--- src/rtl/mem_port_arbiter.sv ---
// Two-requester (fetch / data) arbiter in front of a single-ported memory.
// Data wins by default; a run counter forces a fetch grant after MAX_DATA_RUN data grants.
module mem_port_arbiter #(
    parameter int MAX_DATA_RUN   = 4,
    parameter int TIMEOUT_CYCLES = 255
) (
    input  logic        clock,
    input  logic        reset,

    input  logic        if_req_valid,
    output logic        if_req_ready,
    input  logic [31:0] if_addr,
    output logic        if_rsp_valid,
    output logic [31:0] if_rsp_data,

    input  logic        d_req_valid,
    output logic        d_req_ready,
    input  logic [31:0] d_addr,
    input  logic        d_we,
    input  logic [3:0]  d_wstrb,
    input  logic [31:0] d_wdata,
    output logic        d_rsp_valid,
    output logic [31:0] d_rsp_data,

    output logic        mem_req,
    input  logic        mem_gnt,
    output logic [31:0] mem_addr,
    output logic        mem_we,
    output logic [3:0]  mem_wstrb,
    output logic [31:0] mem_wdata,
    input  logic        mem_rvalid,
    input  logic [31:0] mem_rdata,

    output logic        busy,
    output logic        timeout_err
);

    localparam int RUN_W = $clog2(MAX_DATA_RUN + 1);

    typedef enum logic [1:0] {IDLE, ISSUE, WAIT, RESP} state_t;
    typedef enum logic [1:0] {OWN_NONE, OWN_FETCH, OWN_DATA} owner_t;

    typedef struct packed {
        logic [31:0] addr;
        logic        we;
        logic [3:0]  wstrb;
        logic [31:0] wdata;
    } mem_cmd_t;

    state_t           state;
    owner_t           owner;
    mem_cmd_t         cmd_q;
    logic [RUN_W-1:0] run_cnt;
    logic [7:0]       wd_cnt;

    logic        forced;
    logic        idle_ok;
    logic        d_hs;
    logic        if_hs;
    logic [7:0]  wd_next;
    logic        wd_expire;
    logic        deliver;
    logic [31:0] deliver_data;

    always_comb begin
        forced       = if_req_valid && (run_cnt == RUN_W'(MAX_DATA_RUN));
        // Readys are gated by reset so nothing looks acceptable while held in reset.
        idle_ok      = (state == IDLE) && reset;
        d_req_ready  = idle_ok && !forced;
        if_req_ready = idle_ok && (!d_req_valid || forced);
        d_hs         = d_req_valid && d_req_ready;
        if_hs        = if_req_valid && if_req_ready;

        wd_next      = wd_cnt + 8'd1;
        wd_expire    = ((state == ISSUE) || (state == WAIT)) &&
                       (wd_next == 8'(TIMEOUT_CYCLES));

        // Watchdog expiry takes precedence over a response landing in the same cycle.
        deliver      = wd_expire || ((state == WAIT) && mem_rvalid);
        deliver_data = 32'd0;
        if (!wd_expire && !cmd_q.we)
            deliver_data = mem_rdata;
    end

    assign busy      = (state != IDLE);
    assign mem_addr  = cmd_q.addr;
    assign mem_we    = cmd_q.we;
    assign mem_wstrb = cmd_q.wstrb;
    assign mem_wdata = cmd_q.wdata;

    always_ff @(posedge clock or negedge reset) begin
        if (!reset) begin
            state        <= IDLE;
            owner        <= OWN_NONE;
            cmd_q        <= '0;
            run_cnt      <= '0;
            wd_cnt       <= '0;
            mem_req      <= 1'b0;
            timeout_err  <= 1'b0;
            if_rsp_valid <= 1'b0;
            if_rsp_data  <= '0;
            d_rsp_valid  <= 1'b0;
            d_rsp_data   <= '0;
        end else begin
            if_rsp_valid <= 1'b0;
            d_rsp_valid  <= 1'b0;

            case (state)
                IDLE: begin
                    wd_cnt <= '0;
                    if (d_hs) begin
                        cmd_q.addr  <= d_addr;
                        cmd_q.we    <= d_we;
                        cmd_q.wstrb <= d_we ? d_wstrb : 4'b0;
                        cmd_q.wdata <= d_wdata;
                        owner       <= OWN_DATA;
                        mem_req     <= 1'b1;
                        state       <= ISSUE;
                        // Only a data grant that overtook a waiting fetch counts toward the run.
                        if (!if_req_valid)
                            run_cnt <= '0;
                        else if (run_cnt != RUN_W'(MAX_DATA_RUN))
                            run_cnt <= run_cnt + RUN_W'(1);
                    end else if (if_hs) begin
                        cmd_q.addr  <= if_addr;
                        cmd_q.we    <= 1'b0;
                        cmd_q.wstrb <= 4'b0;
                        cmd_q.wdata <= '0;
                        owner       <= OWN_FETCH;
                        mem_req     <= 1'b1;
                        state       <= ISSUE;
                        run_cnt     <= '0;
                    end
                end

                ISSUE: begin
                    wd_cnt <= wd_next;
                    if (!wd_expire && mem_gnt) begin
                        mem_req <= 1'b0;
                        state   <= WAIT;
                    end
                end

                WAIT: begin
                    wd_cnt <= wd_next;
                end

                RESP: begin
                    owner <= OWN_NONE;
                    state <= IDLE;
                end

                default: state <= IDLE;
            endcase

            if (deliver) begin
                state   <= RESP;
                mem_req <= 1'b0;
                if (wd_expire)
                    timeout_err <= 1'b1;
                if (owner == OWN_FETCH) begin
                    if_rsp_valid <= 1'b1;
                    if_rsp_data  <= deliver_data;
                end else if (owner == OWN_DATA) begin
                    d_rsp_valid <= 1'b1;
                    d_rsp_data  <= deliver_data;
                end
            end
        end
    end

endmodule

--- config.mk ---
export PLATFORM = asap7
export DESIGN_NAME = mem_port_arbiter
export DESIGN_NICKNAME = d
export VERILOG_FILES = /design/src/rtl/mem_port_arbiter.sv
export SDC_FILE = /design/constraint.sdc
export NUM_CORES = 1
export LEC_CHECK = 0
export BUFFER_PORTS_ARGS = -buffer_cell BUFx2_ASAP7_75t_R
export CORE_AREA = 1 1 17.8 18
export CORNER = TC
export DETAILED_ROUTE_END_ITERATION = 12
export DIE_AREA = 0 0 18.8 19
export PLACE_DENSITY_LB_ADDON = 0.2
export SLEW_MARGIN = 10
export SYNTH_ARGS = -nofsm -noshare
export SYNTH_HDL_FRONTEND = slang
export SYNTH_SLANG_ARGS = --single-unit
export TNS_END_PERCENT = 1
--- constraint.sdc ---
# times in ps, capacitances in fF
create_clock -name clock -period 875 [get_ports clock]
set_input_delay 43.75 -clock clock [delete_from_list [all_inputs] [get_ports clock]]
set_output_delay 43.75 -clock clock [all_outputs]
set_load 1 [all_outputs]
--- asap7_excerpts/config.mk ---
# Excerpt of asap7/config.mk
# A value set with ?= is a default, which the design's own settings replace.
export DONT_USE_CELLS          = *x1p*_ASAP7* *xp*_ASAP7*
export DONT_USE_CELLS          += SDF* ICG*
export MIN_ROUTING_LAYER       ?= M2
export MIN_CLK_ROUTING_LAYER   ?= M4
export MAX_ROUTING_LAYER       ?= M7
--- asap7_excerpts/tech.lef ---
# Excerpt of asap7/lef/asap7_tech_1x_201209.lef
LAYER M1
  TYPE ROUTING ;
  DIRECTION VERTICAL ;
  PITCH 0.036 ;
  WIDTH 0.018 ;
END M1
LAYER M2
  TYPE ROUTING ;
  DIRECTION HORIZONTAL ;
  WIDTH 0.018 ;
  PITCH 0.045 0.036 ;
END M2
LAYER M3
  TYPE ROUTING ;
  DIRECTION VERTICAL ;
  PITCH 0.036 ;
  WIDTH 0.018 ;
END M3
LAYER M4
  TYPE ROUTING ;
  DIRECTION HORIZONTAL ;
  PITCH 0.048 ;
  WIDTH 0.024 ;
END M4
LAYER M5
  TYPE ROUTING ;
  DIRECTION VERTICAL ;
  PITCH 0.048 ;
  WIDTH 0.024 ;
END M5
LAYER M6
  TYPE ROUTING ;
  DIRECTION HORIZONTAL ;
  PITCH 0.064 ;
  WIDTH 0.032 ;
END M6
LAYER M7
  TYPE ROUTING ;
  DIRECTION VERTICAL ;
  PITCH 0.064 ;
  WIDTH 0.032 ;
  TYPE ROUTING ;
  DIRECTION VERTICAL ;
END M7
# Excerpt of asap7/lef/asap7sc7p5t_28_R_1x_220121a.lef
SITE asap7sc7p5t
  CLASS CORE ;
  SIZE 0.054 BY 0.270 ;
END asap7sc7p5t
--- asap7_excerpts/setRC.tcl ---
# Excerpt of asap7/setRC.tcl
# kohm/um and fF/um, for estimates until the routed wires are extracted.
set_layer_rc -layer M2 -resistance 4.62311E-02 -capacitance 1.84542E-01
set_layer_rc -layer M3 -resistance 3.63251E-02 -capacitance 1.53955E-01
set_layer_rc -layer M4 -resistance 2.03083E-02 -capacitance 1.89434E-01
set_layer_rc -layer M5 -resistance 1.93005E-02 -capacitance 1.71593E-01
set_layer_rc -layer M6 -resistance 1.18619E-02 -capacitance 1.76146E-01
set_layer_rc -layer M7 -resistance 1.25311E-02 -capacitance 1.47030E-01
set_wire_rc -signal -resistance 3.23151E-02 -capacitance 1.73323E-01
set_wire_rc -clock -resistance 5.13971E-02 -capacitance 1.44549E-01
--- asap7_excerpts/cells.lib ---
/* Parts of the Liberty data used for synthesis and timing (excerpt, values as in the source). It
   holds, for a selection of cell families, the type with the most instances after synthesis (run
   1). Some cells of the worst setup path after layout (run 1) are included. Some of that path's
   arcs have their delay table, with only the index points near the path's slews and loads. Of an
   arc's conditions, only those that set its delay on the path are kept. The other tables are
   samples, cut to their first index points. Units and nominal conditions, the same in each file,
   are given once. Everything else is left out. */
/* asap7/lib/NLDM/asap7sc7p5t_AO_RVT_TT_nldm_211120.lib.gz */
library (asap7sc7p5t_AO_RVT_TT_nldm_211120) {
  delay_model : table_lookup;
  capacitive_load_unit (1,ff);
  leakage_power_unit : "1pW";
  time_unit : "1ps";
  voltage_unit : "1V";
  nom_temperature : 25;
  nom_voltage : 0.7;
  operating_conditions (PVT_0P7V_25C) {
    process : 1;
    temperature : 25;
    voltage : 0.7;
  }
  lu_table_template (delay_template_7x7_x1) {
    variable_1 : input_net_transition;
    variable_2 : total_output_net_capacitance;
  }
  power_lut_template (power_template_7x7_x1) {
    variable_1 : input_transition_time;
    variable_2 : total_output_net_capacitance;
  }
  cell (AO21x1_ASAP7_75t_R) {
    area : 0.08748;
    leakage_power () {
      value : 121.333;
    }
    pin (Y) {
      direction : output;
      function : "(A1 * A2) + (B)";
      timing () {
        related_pin : "A2";
        timing_sense : positive_unate;
        timing_type : combinational;
        cell_fall (delay_template_7x7_x1) {
          index_1 ("160, 320");
          index_2 ("0.72, 1.44");
          values ( \
            "44.605, 48.0888", \
            "57.8188, 61.7924" \
          );
        }
      }
      internal_power () {
        related_pin : "B";
        when : "(!A1 * !A2)";
        rise_power (power_template_7x7_x1) {
          index_1 ("5, 10");
          index_2 ("0.72, 1.44");
          values ( \
            "0.101072, 0.105126", \
            "0.096912, 0.100737" \
          );
        }
      }
    }
    pin (A1) {
      direction : input;
      capacitance : 0.556025;
    }
    pin (A2) {
      direction : input;
      capacitance : 0.57002;
    }
    pin (B) {
      direction : input;
      capacitance : 0.570737;
    }
  }
}
/* asap7/lib/NLDM/asap7sc7p5t_INVBUF_RVT_TT_nldm_220122.lib.gz */
library (asap7sc7p5t_INVBUF_RVT_TT_nldm_211120) {
  cell (INVx1_ASAP7_75t_R) {
    area : 0.04374;
    leakage_power () {
      value : 51.1588;
    }
    pin (Y) {
      direction : output;
      function : "!A";
    }
    pin (A) {
      direction : input;
      capacitance : 0.619928;
    }
  }
}
/* asap7/lib/NLDM/asap7sc7p5t_OA_RVT_TT_nldm_211120.lib.gz */
library (asap7sc7p5t_OA_RVT_TT_nldm_211120) {
  lu_table_template (delay_template_7x7_x1) {
    variable_1 : input_net_transition;
    variable_2 : total_output_net_capacitance;
  }
  cell (OA21x2_ASAP7_75t_R) {
    area : 0.10206;
    pin (Y) {
      direction : output;
      function : "(A1 * B) + (A2 * B)";
      timing () {
        related_pin : "A2";
        timing_sense : positive_unate;
        timing_type : combinational;
        cell_fall (delay_template_7x7_x1) {
          index_1 ("5, 10, 20");
          index_2 ("1.44, 2.88");
          values ( \
            "23.7496, 27.2029", \
            "25.1128, 28.5773", \
            "28.2634, 31.7266" \
          );
        }
      }
    }
    pin (A1) {
      direction : input;
      capacitance : 0.554684;
    }
    pin (A2) {
      direction : input;
      capacitance : 0.584891;
    }
    pin (B) {
      direction : input;
      capacitance : 0.572654;
    }
  }
  cell (OA31x2_ASAP7_75t_R) {
    area : 0.2187;
    pin (Y) {
      direction : output;
      function : "(A1 * B1) + (A2 * B1) + (A3 * B1)";
      timing () {
        related_pin : "B1";
        timing_sense : positive_unate;
        timing_type : combinational;
        when : "(A1 * !A2 * !A3)";
        cell_rise (delay_template_7x7_x1) {
          index_1 ("10, 20, 40");
          index_2 ("46.08, 92.16");
          values ( \
            "121.079, 212.386", \
            "123.459, 214.757", \
            "128.078, 219.363" \
          );
        }
      }
    }
    pin (A1) {
      direction : input;
      capacitance : 0.881756;
    }
    pin (A2) {
      direction : input;
      capacitance : 0.886317;
    }
    pin (A3) {
      direction : input;
      capacitance : 1.06364;
    }
    pin (B1) {
      direction : input;
      capacitance : 0.5018;
    }
  }
}
/* asap7/lib/NLDM/asap7sc7p5t_SEQ_RVT_TT_nldm_220123.lib */
library (asap7sc7p5t_SEQ_RVT_TT_nldm_220123) {
  lu_table_template (delay_template_7x7) {
    variable_1 : input_net_transition;
    variable_2 : total_output_net_capacitance;
  }
  power_lut_template (passive_power_template_7x1) {
    variable_1 : input_transition_time;
  }
  cell (DFFASRHQNx1_ASAP7_75t_R) {
    area : 0.37908;
    leakage_power () {
      value : 288.555;
    }
    pin (QN) {
      direction : output;
      function : "IQN";
      timing () {
        related_pin : "CLK";
        timing_sense : non_unate;
        timing_type : rising_edge;
        cell_rise (delay_template_7x7) {
          index_1 ("10, 20");
          index_2 ("5.76, 11.52, 23.04");
          values ( \
            "80.8384, 105.117, 151.12", \
            "84.197, 108.496, 154.343" \
          );
        }
      }
    }
    pin (CLK) {
      direction : input;
      capacitance : 0.462899;
      internal_power () {
        when : "(!D * !RESETN * !SETN * !QN)";
        rise_power (passive_power_template_7x1) {
          index_1 ("5, 10");
          values ( \
            "0.267014, 0.264108" \
          );
        }
      }
    }
    pin (D) {
      direction : input;
      capacitance : 0.561679;
    }
    pin (RESETN) {
      direction : input;
      capacitance : 0.73979;
    }
    pin (SETN) {
      direction : input;
      capacitance : 1.07945;
    }
    ff (IQN,IQNN) {
      clear : "!SETN";
      clocked_on : "CLK";
      next_state : "!D";
      preset : "!RESETN";
    }
  }
}
/* asap7/lib/NLDM/asap7sc7p5t_SIMPLE_RVT_TT_nldm_211120.lib.gz */
library (asap7sc7p5t_SIMPLE_RVT_TT_nldm_211120) {
  lu_table_template (delay_template_7x7_x1) {
    variable_1 : input_net_transition;
    variable_2 : total_output_net_capacitance;
  }
  cell (AND3x1_ASAP7_75t_R) {
    area : 0.08748;
    pin (Y) {
      direction : output;
      function : "(A * B * C)";
      timing () {
        related_pin : "B";
        timing_sense : positive_unate;
        timing_type : combinational;
        cell_rise (delay_template_7x7_x1) {
          index_1 ("80, 160");
          index_2 ("2.88, 5.76");
          values ( \
            "46.6283, 58.6928", \
            "54.9234, 67.0659" \
          );
        }
      }
    }
    pin (A) {
      direction : input;
      capacitance : 0.589755;
    }
    pin (B) {
      direction : input;
      capacitance : 0.553015;
    }
    pin (C) {
      direction : input;
      capacitance : 0.55229;
    }
  }
  cell (NAND2x1_ASAP7_75t_R) {
    area : 0.08748;
    pin (Y) {
      direction : output;
      function : "(!A) + (!B)";
      timing () {
        related_pin : "B";
        timing_sense : negative_unate;
        timing_type : combinational;
        cell_fall (delay_template_7x7_x1) {
          index_1 ("80, 160, 320");
          index_2 ("11.52, 23.04, 46.08");
          values ( \
            "62.8081, 95.4389, 161.352", \
            "82.4591, 122.475, 188.335", \
            "108.6, 161.703, 241.635" \
          );
        }
      }
    }
    pin (A) {
      direction : input;
      capacitance : 0.990183;
    }
    pin (B) {
      direction : input;
      capacitance : 0.990331;
    }
  }
}
After elaboration in Yosys (flattened, before gate mapping)
Index checks and enable logic that the tools add are counted.
- output and inout port bits: 140
- flip-flop bits (word level): 152
- bits in latches: 0
- memory bits (writable): 0
- input port bits: 139
- memories kept: 0
- ROM bits: 0
- logic and storage cells: 88
- div/mod/pow operators: 0
- muxes and demuxes: 26
- $lt $le $gt $ge: 0
- shifts and indexed selects: 0
- equality and inequality tests: 12
- reductions and logical operators: 33
- bitwise operators: 1
- $add $sub $neg: 2
- multipliers: 0
- operators with widths (cell ; count):
    two-way mux 69 bit ; 2
    two-way mux 32 bit ; 1
    one-hot mux 8 bit (2 select lines) ; 1
    two-way mux 3 bit ; 4
    AND reduction 3 bit ; 4
    logical AND 1 bit ; 10
    two-way mux 2 bit ; 5
    two-way mux 1 bit ; 9
    adder 8 x 1 -> 8 bit (second input constant) ; 1
    equality test 8 bit (second input constant) ; 1
    AND reduction 2 bit ; 4
    nonzero test 2 bit ; 4
    equality test 2 bit (second input constant) ; 3
    != test 3 x 2 -> 1 bit (second input constant) ; 2
    != test 3 bit (second input constant) ; 2
    one-hot mux 2 bit (3 select lines) ; 1
    equality test 2 x 1 -> 1 bit (second input constant) ; 2
    zero test 1 bit ; 4
    two-way mux 4 bit ; 1
    != test 4 bit (second input constant) ; 1
    one-hot mux 2 bit (2 select lines) ; 1
    nonzero test 4 bit ; 1
    adder 3 x 1 -> 3 bit (second input constant) ; 1
    equality test 3 bit (second input constant) ; 1
    6 further kinds ; 8

Depth between registers and ports, before layout
Gate-level depths: netlist (run 1).
- depth after elaboration: 9
- gate-level depth with buffers: 8
- gate-level depth less buffers: 5

Least setup slack after synthesis (run 1)
Ideal clock, no wire load.
- kind: register -> register
- from: register wd_cnt[2]
- to: register d_rsp_data[22]
- arrival: 291.3 ps
- path buffers: 3
- period minus slack after synthesis: 310.5 ps
- data required time: 855.8 ps
- cell stages (with the launch flop): 9
- setup slack: 564.5 ps
- library setup time: 19.2 ps
- cells stage by stage: DFFASRHQNx1 -> OR3x1 -> OR5x1 -> BUFx6f -> NOR2x2 -> BUFx6f -> BUFx2 -> OA211x2 -> AO21x1
- word-level cells in the longest chain between the ends: 6
- elaborated cells on any way between the ends: 8
- those cells by class: 1 x add/sub; 1 x eq/ne; 1 x mux; 5 x reduce/logical
- RTL lines (what ; line ; source):
    start, declared ; 54 ; logic [7:0] wd_cnt;
    start signal, assigned ; 137 ; wd_cnt <= wd_next;
    start signal, assigned ; 145 ; wd_cnt <= wd_next;
    adder 8 x 1 -> 8 bit (*) ; 74 ; wd_next = wd_cnt + 8'd1;
    equality test 8 bit (*) ; 76 ; (wd_next == 8'(TIMEOUT_CYCLES));
    logical AND 1 bit (*) ; 75 ; wd_expire = ((state == ISSUE) || (state == WAIT)) &&
    zero test 1 bit ; 81 ; if (!wd_expire && !cmd_q.we)
    logical AND 1 bit ; 81 ;
    two-way mux 32 bit ; 81 ;
    end signal, assigned ; 166 ; d_rsp_data <= deliver_data;
    end, declared ; 23 ; output logic [31:0] d_rsp_data,
Every way passes the cells marked *; elsewhere a longest branch is shown, timed or not.
A chain may end at the register's enable or synchronous reset.

Worst setup path in the final report (run 1)
- from: register state[1]
- to: register cmd_q (netlist bit mem_addr[4])
- word-level cells in the longest chain between the ends: 6
- elaborated cells on any way between the ends: 9
- those cells by class: 1 x mux; 8 x reduce/logical
- RTL lines (what ; line ; source):
    start, declared ; 50 ; state_t state;
    start signal, assigned ; 93 ; state <= IDLE;
    start signal, assigned ; 118 ; state <= ISSUE;
    start signal, assigned ; 131 ; state <= ISSUE;
    zero test 2 bit (*) ; 68, 108 ;
    logical AND 1 bit ; 68 ; idle_ok = (state == IDLE) && reset;
    logical AND 1 bit, on equally long branches ; 69, 70 ;
    logical AND 1 bit, on equally long branches ; 71, 72 ;
    nonzero test 2 bit (no source line) ; - ;
    AND reduction 2 bit (no source line) ; - ;
    end, declared ; 52 ; mem_cmd_t cmd_q;
Marked as above.

The excerpt's cells in the synthesized netlist (run 1)
- instances and area (library cell ; count ; area of all instances (µm²)):
    INVx1 ; 155 ; 6.780
    DFFASRHQNx1 ; 152 ; 57.620
    AO21x1 ; 107 ; 9.360
    OA21x2 ; 37 ; 3.776
    AND3x1 ; 36 ; 3.149
    NAND2x1 ; 35 ; 3.062
    OA31x2 ; 1 ; 0.219
    types not in the excerpt (20) ; 248 ; 26.273
    total ; 771 ; 110.239

Worst setup path after layout (run 1), arc by arc
With extracted wires. A load is pins plus wire; the timer also models wire resistance, so a delay can differ from the table's value at that load.
- kind: register -> register
- launch clock arrival: 83.8 ps
- arcs (library cell ; timing arc ; edge in and out ; wire delay to the input (ps) ; slew at the input (ps) ; fanout ; load (fF) ; cell delay (ps)):
    DFFASRHQNx1 ; CLK -> QN ; rise -> rise ; 0.0 ; 16.7 ; 16 ; 13.88 ; 115.6
    AND3x1 ; B -> Y ; rise -> rise ; 2.3 ; 137.3 ; 4 ; 3.10 ; 53.4
    OA31x2 ; B1 -> Y ; rise -> rise ; 0.2 ; 35.3 ; 70 ; 49.85 ; 128.9
    NAND2x1 ; B -> Y ; rise -> fall ; 2.0 ; 241.1 ; 32 ; 23.62 ; 138.8
    AO21x1 ; A2 -> Y ; fall -> fall ; 11.7 ; 203.3 ; 1 ; 1.07 ; 49.9
    OA21x2 ; A2 -> Y ; fall -> fall ; 0.1 ; 16.5 ; 1 ; 0.62 ; 25.2
- arrival: 612.0 ps
- data required time: 950.8 ps
- setup slack: 338.8 ps

==> results_dict.tcl, run 1 <==
set metrics [dict create \
    drive_above_1_share_pct 45.2 \
    vias 9465 \
    clk_pin_slew_worst_paths_ps 17 \
    r2r_end "mem_addr[4]" \
    pin_count 279 \
    postCtsSetupRepairBufs 0 \
    grt_pass1_vias 8658 \
    synth-compound-area-share_pct 28.7 \
    synthXorXnorAreaFrac_pct 0.291 \
    portBuffers 278 \
    drtIter0Drc 220 \
    synthCells 771 \
    track_usage_pct 9.67 \
    hold_violations 0 \
    worstRegToRegCells 5 \
    grt_max_degree 132 \
    dr.pass1.iters 3 \
    whs_ps 4.95 \
    yosys_register_bits 152 \
    initial_core_util_pct 39.3 \
    core-area_sq_um 280 \
    maxCapViolCount 0 \
    synth_area_per_cell_sq_um 0.143 \
    synth-adder-area-share_pct 0 \
    vdd_ir_drop_max_mv 1.96 \
    ant_nets 0 \
    critPathLaunchType "flip-flop" \
    fp-row-count 62 \
    holdCritStartpoint "mem_rvalid" \
    clock_latency_ps 84 \
    wire_per_inst_um 2.03 \
    gp_congestion 0.548 \
    routed_via_density 6.72 \
    yosysSeqAreaShare_pct 52.3 \
    power.density_nw_per_um2 6410 \
    outcome "complete, no violations" \
    htreeDepth 4 \
    synthSimpleGateAreaFrac_pct 7.59 \
    diodes 0 \
    rsz0062_at_grt "no" \
    max_freq_ghz 1.86 \
    cts_tree "done" \
    ys_types 27 \
    holdPathStages 4 \
    crit_required_ps 951 \
    drt_wl_total_um 2860 \
    hp-class "primary input to flip-flop" \
    holdPathEnd "state[0]" \
    power_mw 0.968 \
    numCtsBuffers 17 \
    maxSlewViolCount 0 \
    path_class "flip-flop to flip-flop" \
    syn2layout_area_growth_pct 37.0 \
    end_kind "flip-flop" \
    dp_cells 1262 \
    fin_worst_skew_ps 5.05 \
    tightest_slew_ps 264 \
    setup_viol 0 \
    post_cts_resized 0 \
    die_h_um 19 \
    arrival_ps 612 \
    min_period_ps 536 \
    synth_comb_area_leader "compound AO/OA/AOI/OAI gates" \
    regToRegSetupSlack_ps 339 \
    yosysWarnings 1 \
    dp_hpwl_um 1910 \
    cts_buffer_depth 2 \
    nets 1410 \
    grt_pass1_wl_um 4430 \
    die-area_sq_um 357 \
    rr_startpoint "state[1]" \
    setup_tns_ps 0 \
    root_buffer "BUFx4" \
    die-width_um 18.8 \
    instances_no_fill 1408 \
    final.period_utilization_pct 61.3 \
    cellLeakagePower_nw 107 \
    max_slew_margin_pct 17.6 \
    timing.critical_path.fanout_max 70 \
    synth_area_sq_um 110 \
    drc_errors 0 \
    cts_sinks 152 \
    overflow 0 \
]
==> repair_timing <==
item	in CTS	in global routing
hold buffers	106	7
hold endpoints to repair	87	7
endpoints found under the setup margin	0	0
==> final cells by class <==
type | instances | area (sq um)
tie cells | 152 | 6.65
well taps | 124 | 3.62
clock buffers | 18 | 3.57
repair buffers | 398 | 29.6
multi-input cells | 395 | 40.4
fillers | 1570 | 129
flip-flops and latches | 152 | 57.6
clock inverters | 14 | 2.81
inverters | 155 | 6.78
==> through the flow <==
step / setup WS, ps / util [%] / area (sq um)
floorplan: 565 / - / 117
global placement: 343 / 48.5 / 136
detailed placement: 344 / 48.5 / 136
CTS: 341 / 53.6 / 150
global route: 312 / 53.9 / 151
finish: 339 / 53.9 / 151
==> state kept, by name, indices dropped and copies added (netlist names) <==
register	cells
wd_cnt	8
owner	2
state	2
mem_req	1
run_cnt	3
timeout_err	1
mem_we	1
if_rsp_valid	1
d_rsp_valid	1
if_rsp_data	32
d_rsp_data	32
mem_wstrb	4
mem_wdata	32
mem_addr	32
==> cells in the mapped netlist, drive strengths merged <==
master     instances  area share [%]
INV              155             6.1
DFFASRHQN        152              52
AO21             107             8.5
OA211             99              10
BUF               68             4.9
AO32              40             4.2
OA21              37             3.4
AND3              36             2.9
NAND2             35             2.8
OAI21              6            0.63
OR2                6            0.48
AND2               5            0.40
NOR2               5            0.45
AOI211             3            0.48
OR3                3            0.24
AND4               2            0.19
AO221              2            0.26
AOI21              2            0.21
OR5                2            0.21
XNOR2              2            0.29
AOI221             1            0.19
AOI22              1            0.13
OA31               1            0.20
TIEHI              1           0.040
==> power breakdown <==
group          switching, mW  internal [mW]
logic                  0.206          0.208
clock network         0.0960         0.0959
registers             0.0488          0.313
total                  0.351          0.617
==> kinds of logic (layout without fill, tap and decap cells) <==
group | count (synthesis) | after routing
and+or+nand+nor | 94 | 94
DFF | 152 | 152
other | 1 | 152
buffers and inverters | 223 | 585
xor gates and xnor gates | 2 | 2
AOI/OAI and AO/OA | 299 | 299
==> placed cells by master, fill, tap and decap left out, types with 3 or more instances in the layout <==
| cell | count |
|---|---|
| BUFx2 | 390 |
| INVx1 | 155 |
| DFFASRHQNx1 | 152 |
| TIEHIx1 | 152 |
| AO21x1 | 107 |
| OA211x2 | 99 |
| AO32x1 | 40 |
| OA21x2 | 37 |
| AND3x1 | 36 |
| NAND2x1 | 35 |
| BUFx10 | 17 |
| OR2x2 | 6 |
| OAI21x1 | 6 |
| AND2x2 | 5 |
| NOR2x1 | 4 |
| INVx6 | 4 |
| BUFx3 | 4 |
| OR3x1 | 3 |
| AOI211x1 | 3 |
| CKINVDCx6p67 | 3 |
==> routing by layer <==
layer  vias up  routed length (um)  track usage (%)  share of wire [%]
M1        3486                   -                -                  -
M7           -                   0                0                  0
M3         701                1300             17.9                 46
M4         146                 408             5.49                 14
M6           0                   0                0                  0
M2        5132                1030             21.7                 36
M5           0                 116             2.96                4.1
==> worst max-delay path by stage <==
stage,from,endpoint,slack [ps],cells after the start
global placement,state[1],mem_addr[22],343,5
floorplan,wd_cnt[2],d_rsp_data[22],565,8
detailed placement,state[1],mem_addr[4],344,5
CTS,state[1],mem_addr[4],341,5
finish,state[1],mem_addr[4],339,5
global route,wd_cnt[0],d_rsp_data[18],312,6
==> critical path: stages, from the launching register on <==
cell and delay (ps):
DFFASRHQNx1 116, AND3x1 53, OA31x2 129, NAND2x1 139
AO21x1 50, OA21x2 25
(Power assumes the default switching activity.)
==> run 2: changes to the inputs <==
Clock period 875 ps to 520 ps, I/O delays scaled along.
==> run 2 against run 1 <==
Count of clock-buffer cells in the layout did not move. Global-route usage increased by 0.31 points. First-iteration DRC count is 28% higher. Clock skew is 0.36 ps higher. Utilization is 2.9 points higher. Largest power group unchanged.
==> results_dict.tcl, run 2 (synthesis results as in run 1) <==
set metrics [dict create \
    numCtsBuffers 17 \
    wire_per_inst_um 1.95 \
    fp-row-count 62 \
    overflow 0 \
    routed_via_density 6.59 \
    nets 1515 \
    timing.critical_path.fanout_max 69 \
    clock_latency_ps 84 \
    gp_congestion 0.551 \
    rsz0062_at_grt "no" \
    final_common_cell "BUFx2" \
    end_kind "output port" \
    tightest_slew_ps 249 \
    diodes 0 \
    arrival_ps 432 \
    ant_nets 0 \
    drt_wl_total_um 2950 \
    grt_pass1_wl_um 4610 \
    use_m3_pct 18.9 \
    grt.busiest_layer "M2" \
    syn2layout_area_growth_pct 44.3 \
    critPathSlowestCell "DFFASRHQNx1" \
    cp_slowest_stage_delay_ps 114 \
    cts_tree "done" \
    grt_use_m4_pct 5.32 \
    clk_pin_slew_worst_paths_ps 18 \
    cellLeakagePower_nw 115 \
    dp_hpwl_um 1900 \
    setup_tns_ps 0 \
    critPathLaunchType "flip-flop" \
    power.density_nw_per_um2 10600 \
    m2_usage_pct 22.6 \
    grt_pass1_vias 9197 \
    drc_errors 0 \
    fin_worst_skew_ps 5.42 \
    grt_max_degree 138 \
    final.period_utilization_pct 88.1 \
    setup_viol 0 \
    postCtsSetupRepairBufs 0 \
    pin_count 279 \
    wl_m4_um 437 \
    maxCapViolCount 0 \
    hp-class "primary input to flip-flop" \
    die_h_um 19 \
    fillCellCount 1547 \
    finish.utilization_pct 56.8 \
    outcome "complete, no violations" \
    track_usage_pct 9.98 \
    path_class "flip-flop to output port" \
    wl_m3_um 1370 \
    hold_violations 0 \
    htreeDepth 4 \
    final_cell_mix "BUFx2 (491), INVx1 (155), DFFASRHQNx1 (152), TIEHIx1 (152), AO21x1 (107)" \
    die-width_um 18.8 \
    dr.pass1.iters 4 \
    crit_family "buffers and inverters" \
    vdd_ir_drop_max_mv 3.52 \
    critPathBufInv 2 \
    cts_sinks 152 \
    portBuffers 278 \
    cts_buffer_depth 2 \
    core-area_sq_um 280 \
    crit_required_ps 494 \
    drtIter0Drc 281 \
    root_buffer "BUFx4" \
    wl_m2_um 1030 \
    vias 9976 \
    die-area_sq_um 357 \
    drive_above_1_share_pct 49.4 \
    crit_chain "AND3x1, OA31x2, BUFx3, BUFx2" \
    initial_core_util_pct 39.3 \
    max_slew_margin_pct 22.3 \
    min_period_ps 458 \
    maxSlewViolCount 0 \
    max_freq_ghz 2.18 \
]
-- run 2: repair_timing --
item,CTS,global route
endpoints found under the hold margin,89,1
hold buffers,213,1
setup endpoints to repair,0,0
gates resized for setup,0,0
-- run 2: final timing paths --
kind / start / slack, ps / cells past startpoint / to
worst min-delay path: d_we / 5 / 4 / mem_wstrb[3]
worst min register to register: timeout_err / 57 / 1 / timeout_err
worst max-delay path: state[1] / 62 / 4 / d_req_ready
max in group asynchronous: reset / 353 / 7 / if_rsp_data[0]
worst max register to register: state[0] / 84 / 5 / d_rsp_data[0]
min in group asynchronous: reset / 17 / 5 / mem_addr[31]
-- run 2: area by class of cell --
class | instances | area, sq um | area share, %
Clock inverter | 14 | 2.77 | 1.74
Inverter | 155 | 6.78 | 4.26
Clock buffer | 18 | 3.57 | 2.25
Timing Repair Buffer | 503 | 37.7 | 23.7
Tie cell | 152 | 6.65 | 4.18
Sequential cell | 152 | 57.6 | 36.2
Tap cell | 124 | 3.62 | 2.27
Multi-Input combinational cell | 395 | 40.4 | 25.4
-- run 2: per-layer routing --
metal,part of all wire [%],vias up
M7,0,-
M2,35,5326
M4,15,151
M6,0,0
M1,-,3696
M3,46,803
M5,3.7,0
-- run 2: per-stage QoR --
stage	setup slack [ps]	area, sq um	instances	total power [mW]	hold slack, ps
after CTS	70.9	158	1510	1.69	1.17
after global placement	94.5	136	1265	1.30	33.9
after detailed placement	86.6	136	1265	1.30	34.1
after floorplan	210	117	922	1.07	4.84
final	61.7	159	1513	1.69	4.56
after global routing	45.2	159	1513	1.76	1.51
-- run 2: worst register-to-register path, delay by kind of cell (launching register included) --
kind,cells,stage delay (ps)
flip-flops,1,96
AND/OR/NAND/NOR,2,92
buffers and inverters,1,48
AO/OA/AOI/OAI,2,179
-- run 2: power breakdown --
group          switching (mW)  total, mW  internal (mW)
clock network           0.161      0.321          0.160
logic                   0.366      0.762          0.396
registers              0.0807      0.608          0.527
total                   0.607       1.69           1.08
==> run 3: changes to the inputs <==
Settings changed: CORE_AREA 1 1 17.8 18 to 1 1 15.6 15.8, DIE_AREA 0 0 18.8 19 to 0 0 16.6 16.8, TNS_END_PERCENT 1 to 20.
==> run 3 against run 2 <==
Register-to-register slack better by 35 ps. Power is 0.40% higher. Worst setup slack better by 23 ps. Via count is 2.3% higher. Wire length is 2.3% higher. Sequential share of layout area is 0.25 points higher. Sequential power hardly changed. Critical path depth stayed put. Clock power hardly changed. Final area is 0.68% lower.
==> results_dict.tcl, run 3 (synthesis results as in run 1) <==
set metrics [dict create \
    outcome "complete, no violations" \
    maxCapViolCount 0 \
    numCtsBuffers 17 \
    cts_tree "done" \
    seq_area_sq_um 57.6 \
    syn2layout_area_growth_pct 43.3 \
    path_class "flip-flop to output port" \
    rr_startpoint "state[0]" \
    fillCellCount 997 \
    vias 10200 \
    grt_pass1_vias 9448 \
    end_kind "output port" \
    regToRegSetupSlack_ps 119 \
    stdcell_area_sq_um 158 \
    drt_wl_total_um 3020 \
    timing.critical_path.fanout_max 69 \
    hold_violations 0 \
    dpl_cell_area_sq_um 136 \
    track_usage_pct 13.0 \
    min_period_ps 435 \
    pre_cts_ws_ps 134 \
    fin_worst_skew_ps 6.17 \
    final.period_utilization_pct 83.7 \
    core-area_sq_um 212 \
    clock_latency_ps 84 \
    die_h_um 16.8 \
    instances_no_fill 1498 \
    fp-row-count 54 \
    root_buffer "BUFx4" \
    tightest_slew_ps 259 \
    initial_core_util_pct 52.1 \
    overflow 0 \
    cellLeakagePower_nw 114 \
    worstSetupEndpoint "d_req_ready" \
    routed_via_density 6.81 \
    crit_path_start "state[0]" \
    maxSlewViolCount 0 \
    r2r_end "mem_addr[11]" \
    htreeDepth 4 \
    critPathLaunchType "flip-flop" \
    clk_pin_slew_worst_paths_ps 18 \
    power.density_nw_per_um2 10700 \
    setup_tns_ps 0 \
    multi_input_comb_area_sq_um 40.4 \
    setup_viol 0 \
    final_cell_mix "BUFx2 (490), INVx1 (155), DFFASRHQNx1 (152), TIEHIx1 (152), AO21x1 (107)" \
    diodes 0 \
    wire_per_inst_um 2.01 \
    final_common_cell "BUFx2" \
    dp_cells 1253 \
    ant_nets 0 \
    dp_hpwl_um 1830 \
    max_freq_ghz 2.30 \
    drc_errors 0 \
    worstRegToRegCells 7 \
    grt_pass1_wl_um 4730 \
    postCtsSetupRepairBufs 0 \
    pin_count 279 \
    cts_sinks 152 \
    die-area_sq_um 279 \
    gp_congestion 0.564 \
    fin_ws_ps 84.8 \
    rsz0062_at_grt "no" \
    drive_above_1_share_pct 49.4 \
    die-width_um 16.6 \
    max_slew_margin_pct 19.0 \
    hp-class "primary input to async pin" \
    vdd_ir_drop_max_mv 3.46 \
    crit_required_ps 494 \
    drtIter0Drc 239 \
    grt_max_degree 151 \
    nets 1516 \
    dr.pass1.iters 4 \
    portBuffers 278 \
    cts_buffer_depth 2 \
    arrival_ps 409 \
]
## run 3: metrics by stage
| step | util [%] | total power [mW] | hold slack [ps] |
|---|---|---|---|
| floorplan | - | 1.07 | 4.84 |
| global placement | 64.3 | 1.29 | 25.9 |
| detailed placement | 64.3 | 1.30 | 25.8 |
| CTS | 74.6 | 1.69 | 0.331 |
| global route | 74.6 | 1.75 | 0.835 |
| finish | 74.6 | 1.70 | 3.56 |
## run 3: area by class of cell
cell class	count	area share, %
sequential	152	36.5
multi-input combinational	395	25.5
timing repair buffer	504	23.5
inverter	155	4.29
tie	152	4.21
clock buffer	17	2.13
tap	108	1.99
clock inverter	15	1.91
## run 3: worst min-delay path by stage
| stage | start | endpoint | slack (ps) | depth (start not counted) |
|---|---|---|---|---|
| floorplan | reset | d_rsp_data[0] | 5 | 0 |
| global placement | reset | mem_addr[28] | 26 | 1 |
| detailed placement | reset | mem_addr[28] | 26 | 1 |
| CTS | reset | mem_addr[28] | 0.3 | 5 |
| global route | reset | mem_addr[28] | 0.8 | 5 |
| finish | reset | mem_addr[28] | 4 | 5 |
## run 3: power breakdown
group / internal, mW / leakage (nW) / switching (mW)
registers: 0.527 / 25.0 / 0.0796
logic: 0.393 / 81.9 / 0.375
clock network: 0.156 / 7.39 / 0.167
## run 3: layer usage
metal	GRT usage (%)	wire, um	up-vias
M2	27.5	942	5384
M4	5.77	451	153
M5	3.76	134	0
M6	0	0	0
M7	0	0	-
M1	-	-	3698
M3	26.7	1490	969
## run 3: critical path: stages (launching register included)
cell	delay (ps)
DFFASRHQNx1	100
AND3x1	53
OA31x2	37
BUFx3	72
BUFx2	45
## run 3: what timing repair did
item,in CTS,in global routing
resized for setup,0,0
hold buffers,213,0
hold endpoints to repair,75,0
